### src/rtl/pin_entry_collector_pkg.sv
// rtl/pin_entry_collector_pkg.sv - shared key codes, state encoding and helpers for the PIN collector
package pin_entry_collector_pkg;

  localparam int DIGITS = 4;

  localparam logic [3:0] KEY_CLEAR = 4'hA;
  localparam logic [3:0] KEY_ENTER = 4'hB;

  typedef enum logic [1:0] {
    PE_IDLE    = 2'd0,
    PE_COLLECT = 2'd1,
    PE_PRESENT = 2'd2
  } pe_state_t;

  function automatic logic is_digit(input logic [3:0] key);
    return key <= 4'd9;
  endfunction

endpackage

### src/rtl/pin_entry_collector_if.sv
// rtl/pin_entry_collector_if.sv - keystroke input and PIN output bundle between keypad and gate controller
interface pin_entry_collector_if;

  logic        key_valid;
  logic [3:0]  key_code;
  logic [15:0] code;
  logic        code_ack;

  modport master (output key_valid, output key_code, input code, input code_ack);
  modport slave  (input key_valid, input key_code, output code, output code_ack);

endinterface

### src/rtl/pin_idle_timer.sv
// rtl/pin_idle_timer.sv - clearable up-counter; o_tc fires on the edge the count would reach TERMINAL
module pin_idle_timer #(
  parameter int TIMER_W  = 16,
  parameter int TERMINAL = 1000
) (
  input  logic i_clk,
  input  logic i_rst,
  input  logic i_clear,
  input  logic i_count_en,
  output logic o_tc
);

  localparam logic [TIMER_W-1:0] TC = TIMER_W'(TERMINAL);

  logic [TIMER_W-1:0] r_count;
  logic [TIMER_W-1:0] w_count_inc;

  assign w_count_inc = r_count + TIMER_W'(1);
  // Terminal count wraps to zero so the owner never has to clear it separately.
  assign o_tc        = i_count_en && (w_count_inc == TC);

  always_ff @(posedge i_clk) begin
    if (i_rst || i_clear || o_tc) begin
      r_count <= '0;
    end else if (i_count_en) begin
      r_count <= w_count_inc;
    end
  end

endmodule

### src/rtl/pin_entry_collector.sv
// rtl/pin_entry_collector.sv - collects four BCD keystrokes into a 16-bit PIN and presents it with a fixed-length ack
module pin_entry_collector
  import pin_entry_collector_pkg::*;
#(
  parameter int ACK_CYCLES     = 4,
  parameter int TIMEOUT_CYCLES = 1000,
  parameter int TIMER_W        = 16
) (
  input  logic                        i_clk,
  input  logic                        i_rst,
  input  logic                        i_enable,
  pin_entry_collector_if.slave        bus,
  output logic                        o_entry_error,
  output logic [2:0]                  o_digit_count
);

  pe_state_t   r_state, w_state_nxt;
  logic [15:0] r_buffer, w_buffer_nxt;
  logic [15:0] r_code, w_code_nxt;
  logic [2:0]  r_count, w_count_nxt;
  logic        r_ack, w_ack_nxt;
  logic        r_err, w_err_nxt;

  logic w_is_digit, w_is_clear, w_is_enter, w_key_accept;
  logic w_idle_clear, w_idle_en, w_idle_tc;
  logic w_ack_en, w_ack_tc;

  assign w_is_digit   = bus.key_valid && is_digit(bus.key_code);
  assign w_is_clear   = bus.key_valid && (bus.key_code == KEY_CLEAR);
  assign w_is_enter   = bus.key_valid && (bus.key_code == KEY_ENTER);
  assign w_key_accept = w_is_digit || w_is_clear || w_is_enter;

  // Codes C-F neither reset nor pause the idle timer.
  assign w_idle_en    = (r_state == PE_COLLECT) && i_enable && (r_count != 3'd0) && !w_key_accept;
  assign w_idle_clear = (r_state != PE_COLLECT) || !i_enable || (r_count == 3'd0) || w_key_accept;
  assign w_ack_en     = (r_state == PE_PRESENT);

  pin_idle_timer #(.TIMER_W(TIMER_W), .TERMINAL(TIMEOUT_CYCLES)) u_idle_timer (
    .i_clk      (i_clk),
    .i_rst      (i_rst),
    .i_clear    (w_idle_clear),
    .i_count_en (w_idle_en),
    .o_tc       (w_idle_tc)
  );

  pin_idle_timer #(.TIMER_W(TIMER_W), .TERMINAL(ACK_CYCLES)) u_ack_timer (
    .i_clk      (i_clk),
    .i_rst      (i_rst),
    .i_clear    (!w_ack_en),
    .i_count_en (w_ack_en),
    .o_tc       (w_ack_tc)
  );

  always_comb begin
    w_state_nxt  = r_state;
    w_buffer_nxt = r_buffer;
    w_count_nxt  = r_count;
    w_code_nxt   = r_code;
    w_ack_nxt    = 1'b0;
    w_err_nxt    = 1'b0;
    case (r_state)
      PE_IDLE: begin
        if (i_enable) begin
          w_state_nxt  = PE_COLLECT;
          w_buffer_nxt = '0;
          w_count_nxt  = '0;
        end
      end
      PE_COLLECT: begin
        if (!i_enable) begin
          w_state_nxt  = PE_IDLE;
          w_buffer_nxt = '0;
          w_count_nxt  = '0;
        end else if (w_is_digit) begin
          if (r_count < 3'(DIGITS)) begin
            w_buffer_nxt = {r_buffer[11:0], bus.key_code};
            w_count_nxt  = r_count + 3'd1;
          end
        end else if (w_is_clear) begin
          w_buffer_nxt = '0;
          w_count_nxt  = '0;
        end else if (w_is_enter) begin
          if (r_count == 3'(DIGITS)) begin
            w_code_nxt  = r_buffer;
            w_ack_nxt   = 1'b1;
            w_state_nxt = PE_PRESENT;
          end else begin
            w_err_nxt    = 1'b1;
            w_buffer_nxt = '0;
            w_count_nxt  = '0;
          end
        end else if (w_idle_tc) begin
          w_err_nxt    = 1'b1;
          w_buffer_nxt = '0;
          w_count_nxt  = '0;
        end
      end
      PE_PRESENT: begin
        if (!i_enable || w_ack_tc) begin
          w_state_nxt  = i_enable ? PE_COLLECT : PE_IDLE;
          w_buffer_nxt = '0;
          w_count_nxt  = '0;
        end else begin
          w_ack_nxt = 1'b1;
        end
      end
      default: begin
        w_state_nxt  = PE_IDLE;
        w_buffer_nxt = '0;
        w_count_nxt  = '0;
      end
    endcase
  end

  always_ff @(posedge i_clk) begin
    if (i_rst) begin
      r_state  <= PE_IDLE;
      r_buffer <= '0;
      r_count  <= '0;
      r_code   <= '0;
      r_ack    <= 1'b0;
      r_err    <= 1'b0;
    end else begin
      r_state  <= w_state_nxt;
      r_buffer <= w_buffer_nxt;
      r_count  <= w_count_nxt;
      r_code   <= w_code_nxt;
      r_ack    <= w_ack_nxt;
      r_err    <= w_err_nxt;
    end
  end

  assign bus.code      = r_code;
  assign bus.code_ack  = r_ack;
  assign o_entry_error = r_err;
  assign o_digit_count = r_count;

endmodule
### src/flat_wrapper.sv
// flat-port wrapper written by rule: the top's interface ports become plain ports
module pin_entry_collector_flat import pin_entry_collector_pkg::*;
#(
  parameter int ACK_CYCLES     = 4,
  parameter int TIMEOUT_CYCLES = 1000,
  parameter int TIMER_W        = 16
)
  (i_clk, i_rst, i_enable, o_entry_error, o_digit_count, bus_key_valid, bus_key_code, bus_code, bus_code_ack);
  pin_entry_collector_if bus_i ();
  input  logic i_clk;
  input  logic i_rst;
  input  logic i_enable;
  output logic o_entry_error;
  output logic [2:0] o_digit_count;
  input wire logic [$bits(bus_i.key_valid)-1:0] bus_key_valid;
  input wire logic [$bits(bus_i.key_code)-1:0] bus_key_code;
  output wire logic [$bits(bus_i.code)-1:0] bus_code;
  output wire logic [$bits(bus_i.code_ack)-1:0] bus_code_ack;
  assign bus_i.key_valid = bus_key_valid;
  assign bus_i.key_code = bus_key_code;
  assign bus_code = bus_i.code;
  assign bus_code_ack = bus_i.code_ack;
  pin_entry_collector #(.ACK_CYCLES(ACK_CYCLES), .TIMEOUT_CYCLES(TIMEOUT_CYCLES), .TIMER_W(TIMER_W)) u_core (.i_clk(i_clk), .i_rst(i_rst), .i_enable(i_enable), .bus(bus_i), .o_entry_error(o_entry_error), .o_digit_count(o_digit_count));
endmodule
### config.mk
export PLATFORM = ihp-sg13g2
export DESIGN_NAME = pin_entry_collector_flat
export DESIGN_NICKNAME = d
export VERILOG_FILES = /design/src/rtl/pin_entry_collector_pkg.sv /design/src/rtl/pin_entry_collector_if.sv /design/src/rtl/pin_idle_timer.sv /design/src/rtl/pin_entry_collector.sv /design/src/flat_wrapper.sv
export SDC_FILE = /design/constraint.sdc
export NUM_CORES = 1
export LEC_CHECK = 0
export BUFFER_PORTS_ARGS = -buffer_cell sg13g2_buf_2
export CORE_ASPECT_RATIO = 1.5
export CORE_MARGIN = 22
export CORE_UTILIZATION = 45
export CTS_CLUSTER_SIZE = 7
export DETAILED_ROUTE_END_ITERATION = 8
export PLACE_DENSITY = 0.78
export REMOVE_ABC_BUFFERS = 1
export SLEW_MARGIN = 30
export SYNTH_ARGS = -nofsm -noshare
export SYNTH_HDL_FRONTEND = slang
export SYNTH_SLANG_ARGS = --single-unit
### constraint.sdc
create_clock -name i_clk -period 1.85 [get_ports i_clk]
set_input_delay 0.555 -clock i_clk [delete_from_list [all_inputs] [get_ports i_clk]]
set_output_delay 0.555 -clock i_clk [all_outputs]
set_load 0.02 [all_outputs]
==> run metrics, run 1 <==
Power Density=~500 nW/um^2; share of layout cells above drive strength 1=under 10%; Routed Metal2 length=approximately 5.7 mm; Pleak=between 400 and 500 nW; Clock Latency Late Sink=0.29 ns; Die Ht=about 190 um; gr ovfl total=0; clk slew on worst S/H paths=approximately 0.030 ns; Final #Nets=about 500; crit path DAT=1.75 ns; via/cell ratio=~5.3; Reg power frac=between 50% and 60%; failing checks=fanout limit; Die W=141 um; Max IR drop VDD=about 0.0035 V; post-DR wirelength/cell=slightly below 20 um; Post-synth top cells=dfrbpq_1, nand2_1, nor2_1; mapped cell area=around 6400 um^2; Setup Skew=around 0.0053 ns; antenna fix cells=0; first-pass GRT wire length=16.0 mm; Internal=approximately 3.4 mW; clock power share=a little under half; max-fanout violation count=1; CTS tree=done; total global-route track usage=between 5 and 6%; Rows=38; CP delay by family, top=simple AND/OR/NAND/NOR gates; DP Worst Slack=roughly 0.034 ns; Max clock buf depth=2; Die ar.=around 27,000 um^2; Final GP Congestion=0.491; Layout area overhead=25.3%; initial antenna violation count=0; Slew HR=a little under 90%; Worst Setup End Kind=flop; drt first pass iters=4; Seq/Total Area, Yosys=a little over half; Max Slew Vio Count=0; Synth area leaders=dfrbpq_1, nand2_1, mux2_1, nor2_1, xor2_1; clock sinks=between 70 and 80; startpoint types=flop; Min-Delay Path Class=reg2reg; Final Hold Viols=0; # DRC=0; Core Footprint=approximately 14,000 um^2; synth warn=1; status=complete, but fails checks; combinational fraction of design power=roughly 1.8%; top-area cell type share of the netlist area=between 50% and 60%; Metal3 routed WL=approximately 3.7 mm; flops & latches, synth=slightly above 70; Req. time, crit path=2.02 ns; CTS root buffer=buf_8; Switch Pwr=between 0.5 and 0.6 mW; vias in the first global route=around 2,700; DR vias=2,649; worst path cell trace=nand3_1, nor4_1, a21o_1, nand4_1, or2_1, buf_2, mux2_1; PostCTS Resize Cnt=0; Worst Setup Slack, final=around 0.27 ns; largest net degree at the start of global routing=17; Worst Path Buf+Inv=1; Non-Filler Instances=~500; syn_area_per_cell=~18 um^2; Syn Inst Count=~360; Top-Level Pins=29; final core utilization=between 50% and 60%; cts hold-fix bufs=0; MaxCap Viol Count=0; fill count=roughly 730; cell taking the most area after synthesis=dfrbpq_1; FMAX=between 0.6 and 0.7 GHz; Routed WL=9.71 mm; starting density of the core=approximately 46%; Power, Total=about 4 mW; Tightest Pin Transition=between 0.3 and 0.4 ns; design area=7990 um^2; most frequent cell after synthesis=dfrbpq_1; Area after DPL=7200 um^2; Yosys cell types=29; RSZ-0062 raised after global routing=false; cts bufs inserted=17; CP max stage cell=nor4_1; CTS H-Tree Depth=4; number of well taps=0; Post-CTS Setup Bufs=0; Worst path max stage delay=approximately 0.28 ns; DRT iter0 DRCs=roughly 130; smallest hold slack=~0.27 ns; IO Port Bufs=28; maximum fanout along the worst path=8; crit path time final=between 1.5 and 2 ns; Metal4 WL post-DR=approximately 250 um; switching share of power=14.3%; setup_tns=0 ns; DP HPWL=roughly 7.4 mm; Final Cycle Share=between 80 and 90%; Post-Place Cells=between 400 and 500; Main synth FF type=dfrbpq_1; antenna-violating nets left=0; WS Path Type=reg2reg; final setup vio count=0
[power groups by stage]
stage / registers (mW) / logic [mW] / clock network (mW)
after CTS: 2.08 / 0.0694 / 1.85
after floorplan: 2.10 / 0.0424 / 0
after detailed placement: 2.10 / 0.0691 / 0
final: 2.08 / 0.0721 / 1.83
after global placement: 2.10 / 0.0684 / 0
after global routing: 2.08 / 0.0810 / 1.92
[flip-flops by register name, indices dropped and copies added (netlist names)]
signal                       cells
u_core.bus.code_ack              1
u_core.r_buffer                 16
u_core.r_state                   2
u_core.u_idle_timer.r_count     16
u_core.o_digit_count             3
u_core.u_ack_timer.r_count      16
u_core.o_entry_error             1
u_core.bus.code                 16
[path summary, 6_finish.rpt]
check | from | endpoint | slack, ns | cells after the start
worst max-delay path | u_core.u_idle_timer.r_count[0]$_SDFFE_PP0P_ | u_core.r_buffer[2]$_SDFFE_PP0P_ | 0.27 | 7
worst min-delay path | u_core.u_ack_timer.r_count[0]$_SDFFE_PP0P_ | u_core.u_ack_timer.r_count[0]$_SDFFE_PP0P_ | 0.27 | 1
worst max register to register | u_core.u_idle_timer.r_count[0]$_SDFFE_PP0P_ | u_core.r_buffer[2]$_SDFFE_PP0P_ | 0.27 | 7
worst min register to register | u_core.u_ack_timer.r_count[0]$_SDFFE_PP0P_ | u_core.u_ack_timer.r_count[0]$_SDFFE_PP0P_ | 0.27 | 1
[metal layers]
metal	vias to the layer above	global-route usage, %	part of all wire [%]
Metal5	-	0	0
Metal4	0	0.104	2.6
Metal3	58	7.43	38
Metal2	1136	14.8	59
Metal1	1455	-	-
[worst reg2reg max path, delay by kind of cell (launching register included)]
family                 cells  stage delay [ns]
AND/OR/NAND/NOR            4             0.76
multiplexers               1             0.16
AO/OA/AOI/OAI              1             0.17
flip-flops                 1             0.22
buffers and inverters      1             0.15
[layout make-up]
class / instances / area (um^2) / area share (%)
sequential: 71 / 3480 / 43.5
inverter: 6 / 32.7 / 0.409
clock inverter: 9 / 49.0 / 0.613
tie: 71 / 515 / 6.45
clock buffer: 17 / 749 / 9.37
timing repair buffer: 51 / 441 / 5.52
multi-input combinational: 272 / 2730 / 34.1
[placed cells by master, fill, tap and decap left out, types with 16 or more instances in the layout]
cell type / n
mux2_1: 17
tiehi: 71
nor2b_1: 22
nor2_1: 42
xor2_1: 20
buf_2: 30
buf_1: 20
and2_1: 21
buf_16: 16
a21oi_1: 20
nand2_1: 56
dfrbpq_1: 71
[logic make-up (layout without fill, tap and decap cells)]
group	count (synthesis)	after routing	synth area share, %
xor+xnor	31	31	7.05
buf+inv	20	83	2.59
other cells	1	71	0.114
mux	17	17	4.84
simple gates	188	188	25.3
compound gates	36	36	5.63
flops	71	71	54.5
No activity file was read; power rests on OpenSTA's default activity.
==> run 2: changes to the inputs <==
Settings changed: RECOVER_POWER from default to 25.
==> run 2 against run 1 <==
Net effect: the flow still finishes with violations (fanout limit); sequential share of layout area up 0.11 points; largest cell class unchanged; largest power group unchanged; register-to-register slack about the same; non-clock buffer count unchanged; critical endpoint unchanged; cell count unchanged; clock power about the same.
==> run metrics, run 2 (synthesis gave the netlist of run 1 again) <==
status=complete, but fails checks (unchanged); failing checks=fanout limit (unchanged); max-fanout violation count=1 (unchanged); Max Slew Vio Count=0 (unchanged); Max clock buf depth=2 (unchanged); DR vias=2,651 (was 2,649); CTS tree=done (unchanged); R2R setup slack=0.27 ns (about the same); Hold Startpoint=u_core.u_ack_timer.r_count[0]$_SDFFE_PP0P_ (unchanged); IO Port Bufs=28 (unchanged); Worst Setup End Kind=flop (unchanged); DP HPWL=7.41 mm (unchanged); FMAX=0.634 GHz (about the same); CTS H-Tree Depth=4 (unchanged); Final GP Congestion=0.491 (unchanged); Post-CTS Setup Bufs=0 (unchanged); CTS root buffer=buf_8 (unchanged); Worst Setup Slack, final=0.274 ns (about the same); post-DR wirelength/cell=19.5 um (about the same); most frequent cells in the layout=dfrbpq_1, tiehi, nand2_1 (unchanged); Min-Delay Path Class=reg2reg (unchanged); CP delay by family, top=simple AND/OR/NAND/NOR gates (unchanged); Req. time, crit path=2.02 ns (about the same); Cells on Worst Hold Path=1 (unchanged); starting density of the core=45.8% (unchanged); Routed Metal2 length=5.72 mm (was 5.73 mm); DP Worst Slack=0.0339 ns (unchanged); crit path time final=1.58 ns (about the same); Register-to-Register Path Depth=7 (unchanged); Routed WL=9.69 mm (was 9.71 mm); Die ar.=26,800 um^2 (unchanged); antenna-violating nets left=0 (unchanged); PostCTS Resize Cnt=0 (unchanged); cts bufs inserted=17 (unchanged); drt first pass iters=4 (unchanged); first-pass GRT wire length=16.0 mm (unchanged); Core Footprint=13,900 um^2 (unchanged); RSZ-0062 raised after global routing=false (unchanged); clk slew on worst S/H paths=0.03 ns (about the same); Metal4 WL post-DR=248 um (was 249 um); CP max stage cell=nor4_1 (unchanged); Power Density=499 nW/um^2 (was 498 nW/um^2); DRT iter0 DRCs=131 (was 132); crit path DAT=1.75 ns (about the same); gr ovfl total=0 (unchanged); WS Path Type=reg2reg (unchanged); worst r2r dst=u_core.r_buffer[2]$_SDFFE_PP0P_ (unchanged); Rows=38 (unchanged); Final Cycle Share=85.2% (about the same); Worst Hold End=u_core.u_ack_timer.r_count[0]$_SDFFE_PP0P_ (unchanged); Clock Latency Late Sink=0.29 ns (about the same); Tightest Pin Transition=0.300 ns (unchanged); setup_tns=0 ns (unchanged); largest net degree at the start of global routing=17 (unchanged); origin of the critical flop-to-flop path=u_core.u_idle_timer.r_count[0]$_SDFFE_PP0P_ (unchanged); vias in the first global route=2,731 (unchanged); # DRC=0 (unchanged); final setup vio count=0 (unchanged); number of well taps=0 (unchanged); maximum fanout along the worst path=8 (unchanged); Max IR drop VDD=0.00354 V (about the same); Setup Skew=0.00570 ns (was 0.00532 ns); Worst path max stage delay=0.28 ns (about the same); total global-route track usage=5.37% (unchanged); Top-Level Pins=29 (unchanged); Final Hold Viols=0 (unchanged); Metal3 routed WL=3.73 mm (about the same); clock sinks=71 (unchanged); via/cell ratio=5.33 (about the same); initial antenna violation count=0 (unchanged); Final #Nets=498 (unchanged); Die Ht=190 um (unchanged); Pleak=414 nW (about the same); share of layout cells above drive strength 1=7.65% (was 9.86%); startpoint types=flop (unchanged); Die W=141 um (unchanged); cts hold-fix bufs=0 (unchanged); smallest hold slack=0.269 ns (about the same); worst path cell trace=nand3_1, nor4_1, a21o_1, nand4_1, or2_1, buf_2, mux2_1 (unchanged); Worst Path Buf+Inv=1 (unchanged); antenna fix cells=0 (unchanged); Layout area overhead=25.0% (was 25.3%); Slew HR=88.0% (unchanged); MaxCap Viol Count=0 (unchanged)
## run 2: how the worst max path moves through the flow
stage	from	to	slack [ns]	cells after the start
after detailed placement	bus_key_code[3]	u_core.r_buffer[8]$_SDFFE_PP0P_	0.03	8
after floorplan	i_enable	u_core.r_buffer[0]$_SDFFE_PP0P_	-0.1	6
final	u_core.u_idle_timer.r_count[0]$_SDFFE_PP0P_	u_core.r_buffer[2]$_SDFFE_PP0P_	0.27	7
after global routing	u_core.u_idle_timer.r_count[0]$_SDFFE_PP0P_	u_core.r_buffer[8]$_SDFFE_PP0P_	0.08	7
after global placement	bus_key_code[2]	u_core.r_buffer[8]$_SDFFE_PP0P_	0.09	8
after CTS	u_core.u_idle_timer.r_count[0]$_SDFFE_PP0P_	u_core.r_buffer[8]$_SDFFE_PP0P_	0.28	7
## run 2: per-layer routing
metal | track usage [%] | vias to the layer above | part of all wire (%)
Metal5 | 0 | - | 0
Metal4 | 0.104 | 0 | 2.6
Metal3 | 7.43 | 57 | 38
Metal2 | 14.8 | 1138 | 59
Metal1 | - | 1456 | -
## run 2: where the power goes
part / switching (mW) / internal, mW
clock network: 0.519 / 1.31
logic: 0.0466 / 0.0252
registers: 0.00154 / 2.08
total: 0.567 / 3.41
## run 2: stage by stage
stage	util (%)	std cells	total power, mW	area [um^2]
finish	57.3	497	3.98	7970
global route	57.3	497	4.08	7970
CTS	57.4	497	4.00	7990
detailed placement	51.7	471	2.17	7200
global placement	51.7	471	2.17	7200
floorplan	-	420	2.14	6760
## run 2: cell type report
| type | instances | area [um^2] |
|---|---|---|
| fill | 741 | 5950 |
| sequential | 71 | 3480 |
| multi-input combinational | 272 | 2730 |
| clock buffer | 17 | 749 |
| tie | 71 | 515 |
| timing repair buffer | 51 | 421 |
| clock inverter | 9 | 49.0 |
| inverter | 6 | 32.7 |
==> run 3: changes to the inputs <==
Settings changed: PLACE_DENSITY 0.78 to 0.75.
Clock period 1.85 ns to 2 ns, I/O delays scaled along.
==> run 3 against run 2 <==
Net effect: the flow still finishes with violations (fanout limit); die area unchanged; clock-buffer cell count unchanged; via count down 0.83%; utilization is essentially flat; sequential cell count stayed put; first-iteration DRC count is 21% lower; cell count grew 0.20%; highest routed layer unchanged.
==> run metrics, run 3 (synthesis gave the netlist of run 1 again) <==
Final #Nets=499 (was 498); Post-CTS Setup Bufs=0 (unchanged); antenna-violating nets left=0 (unchanged); share of layout cells above drive strength 1=7.43% (was 7.65%); largest net degree at the start of global routing=17 (unchanged); cts hold-fix bufs=0 (unchanged); DR vias=2,629 (was 2,651); Non-Filler Instances=498 (was 497); final setup vio count=0 (unchanged); Reg power frac=52.3% (about the same); worst path cell trace=buf_1, nor2b_1, nand4_1, o21ai_1, and2_1, or2_1, buf_4, mux2_1 (was nand3_1, nor4_1, a21o_1, nand4_1, or2_1, buf_2, mux2_1); Rows=38 (unchanged); CTS root buffer=buf_8 (unchanged); Top-Level Pins=29 (unchanged); initial antenna violation count=0 (unchanged); clk slew on worst S/H paths=0.03 ns (about the same); drt first pass iters=6 (was 4); startpoint types=input pin (was flop); Worst path max stage delay=0.19 ns (was 0.28 ns); Layout area overhead=24.9% (was 25.0%); Max Slew Vio Count=0 (unchanged); first-pass GRT wire length=15.6 mm (was 16.0 mm); gr ovfl total=0 (unchanged); Switch Pwr=0.528 mW (was 0.567 mW); Power, Total=3.69 mW (was 3.98 mW); R2R setup slack=0.37 ns (was 0.27 ns); Final Cycle Share=a little over four fifths; failing checks=fanout limit (unchanged); Pleak=414 nW (about the same); CP max stage cell=or2_1 (was nor4_1); Power Density=462 nW/um^2 (was 499 nW/um^2); combinational fraction of design power=1.8% (about the same); max-fanout violation count=1 (unchanged); smallest hold slack=0.265 ns (was 0.269 ns); Worst Setup End Kind=flop (unchanged); RSZ-0062 raised after global routing=false (unchanged); Die W=141 um (unchanged); Metal4 WL post-DR=224 um (was 248 um); Worst Setup Slack, final=0.313 ns (was 0.274 ns); Min-Delay Path Class=reg2reg (unchanged); MaxCap Viol Count=0 (unchanged); Internal=3.16 mW (was 3.41 mW); antenna fix cells=0 (unchanged); Req. time, crit path=2.18 ns (was 2.02 ns); Clock Latency Late Sink=0.29 ns (about the same); # DRC=0 (unchanged); clock sinks=71 (unchanged); DRT iter0 DRCs=104 (was 131); Final Hold Viols=0 (unchanged); number of well taps=0 (unchanged); setup_tns=0 ns (unchanged); Tightest Pin Transition=0.273 ns (was 0.300 ns); Slew HR=89.1% (was 88.0%); clock power share=45.9% (about the same); via/cell ratio=5.28 (was 5.33); Routed Metal2 length=5.42 mm (was 5.72 mm); Max clock buf depth=2 (unchanged); total global-route track usage=5.28% (was 5.37%); vias in the first global route=2,733 (was 2,731); switching share of power=14.3% (about the same); starting density of the core=45.8% (unchanged); cts bufs inserted=17 (unchanged); CP delay by family, top=simple AND/OR/NAND/NOR gates (unchanged); design area=7970 um^2 (about the same); Area after DPL=7190 um^2 (was 7200 um^2); Final GP Congestion=0.487 (was 0.491); Post-Place Cells=472 (was 471); PostCTS Resize Cnt=0 (unchanged); WS Path Type=in2reg (was reg2reg); most frequent cells in the layout=dfrbpq_1, tiehi, nand2_1 (unchanged); Max IR drop VDD=0.0118 V (was 0.00354 V); Setup Skew=0.00510 ns (was 0.00570 ns); final core utilization=57.2% (was 57.3%); Die Ht=190 um (unchanged); crit path DAT=1.86 ns (was 1.75 ns); Core Footprint=13,900 um^2 (unchanged); post-DR wirelength/cell=19.0 um (was 19.5 um); DP HPWL=7.36 mm (was 7.41 mm); Worst Path Buf+Inv=2 (was 1); status=complete, but fails checks (unchanged); Die ar.=26,800 um^2 (unchanged); CTS tree=done (unchanged); Routed WL=9.46 mm (was 9.69 mm); crit path time final=~1.7 ns; IO Port Bufs=28 (unchanged); FMAX=around 0.59 GHz; DP Worst Slack=0.0712 ns (was 0.0339 ns); fill count=744 (was 741); Metal3 routed WL=3.81 mm (was 3.73 mm); CTS H-Tree Depth=4 (unchanged); maximum fanout along the worst path=8 (unchanged)
-- run 3: cell types whose count changed in the layout (fill, tap and decap cells not counted) --
cell and delta:
buf_8 -1, buf_2 -1, buf_1 +2, buf_4 +1
-- run 3: power by group through the flow --
stage,clock network [mW],logic (mW),registers [mW]
after detailed placement,0,0.0646,1.94
after global placement,0,0.0632,1.94
final,1.69,0.0665,1.93
after global routing,1.77,0.0740,1.93
after floorplan,0,0.0392,1.94
after CTS,1.72,0.0648,1.93
-- run 3: cell type report --
cell class | instances | area, um^2 | share of cell area, %
Clock buffer | 17 | 749 | 9.40
Clock inverter | 9 | 49.0 | 0.615
Inverter | 6 | 32.7 | 0.410
Multi-Input combinational cell | 272 | 2730 | 34.2
Sequential cell | 71 | 3480 | 43.6
Tie cell | 71 | 515 | 6.46
Timing Repair Buffer | 52 | 417 | 5.24
-- run 3: worst paths after layout --
kind                            cells after the start                                        start                                    endpoint
worst max-delay path                                8                              bus_key_code[3]            u_core.r_buffer[12]$_SDFFE_PP0P_
worst min-delay path                                1   u_core.u_ack_timer.r_count[0]$_SDFFE_PP0P_  u_core.u_ack_timer.r_count[0]$_SDFFE_PP0P_
worst max register to register                      7  u_core.u_idle_timer.r_count[0]$_SDFFE_PP0P_            u_core.r_buffer[15]$_SDFFE_PP0P_
worst min register to register                      1   u_core.u_ack_timer.r_count[0]$_SDFFE_PP0P_  u_core.u_ack_timer.r_count[0]$_SDFFE_PP0P_
-- run 3: routing by layer --
layer   GRT usage [%]  vias up  share of wire (%)
Metal1              -     1462                  -
Metal2           14.2     1132                 57
Metal3           7.63       35                 40
Metal4         0.0347        0                2.4
Metal5              0        -                  0
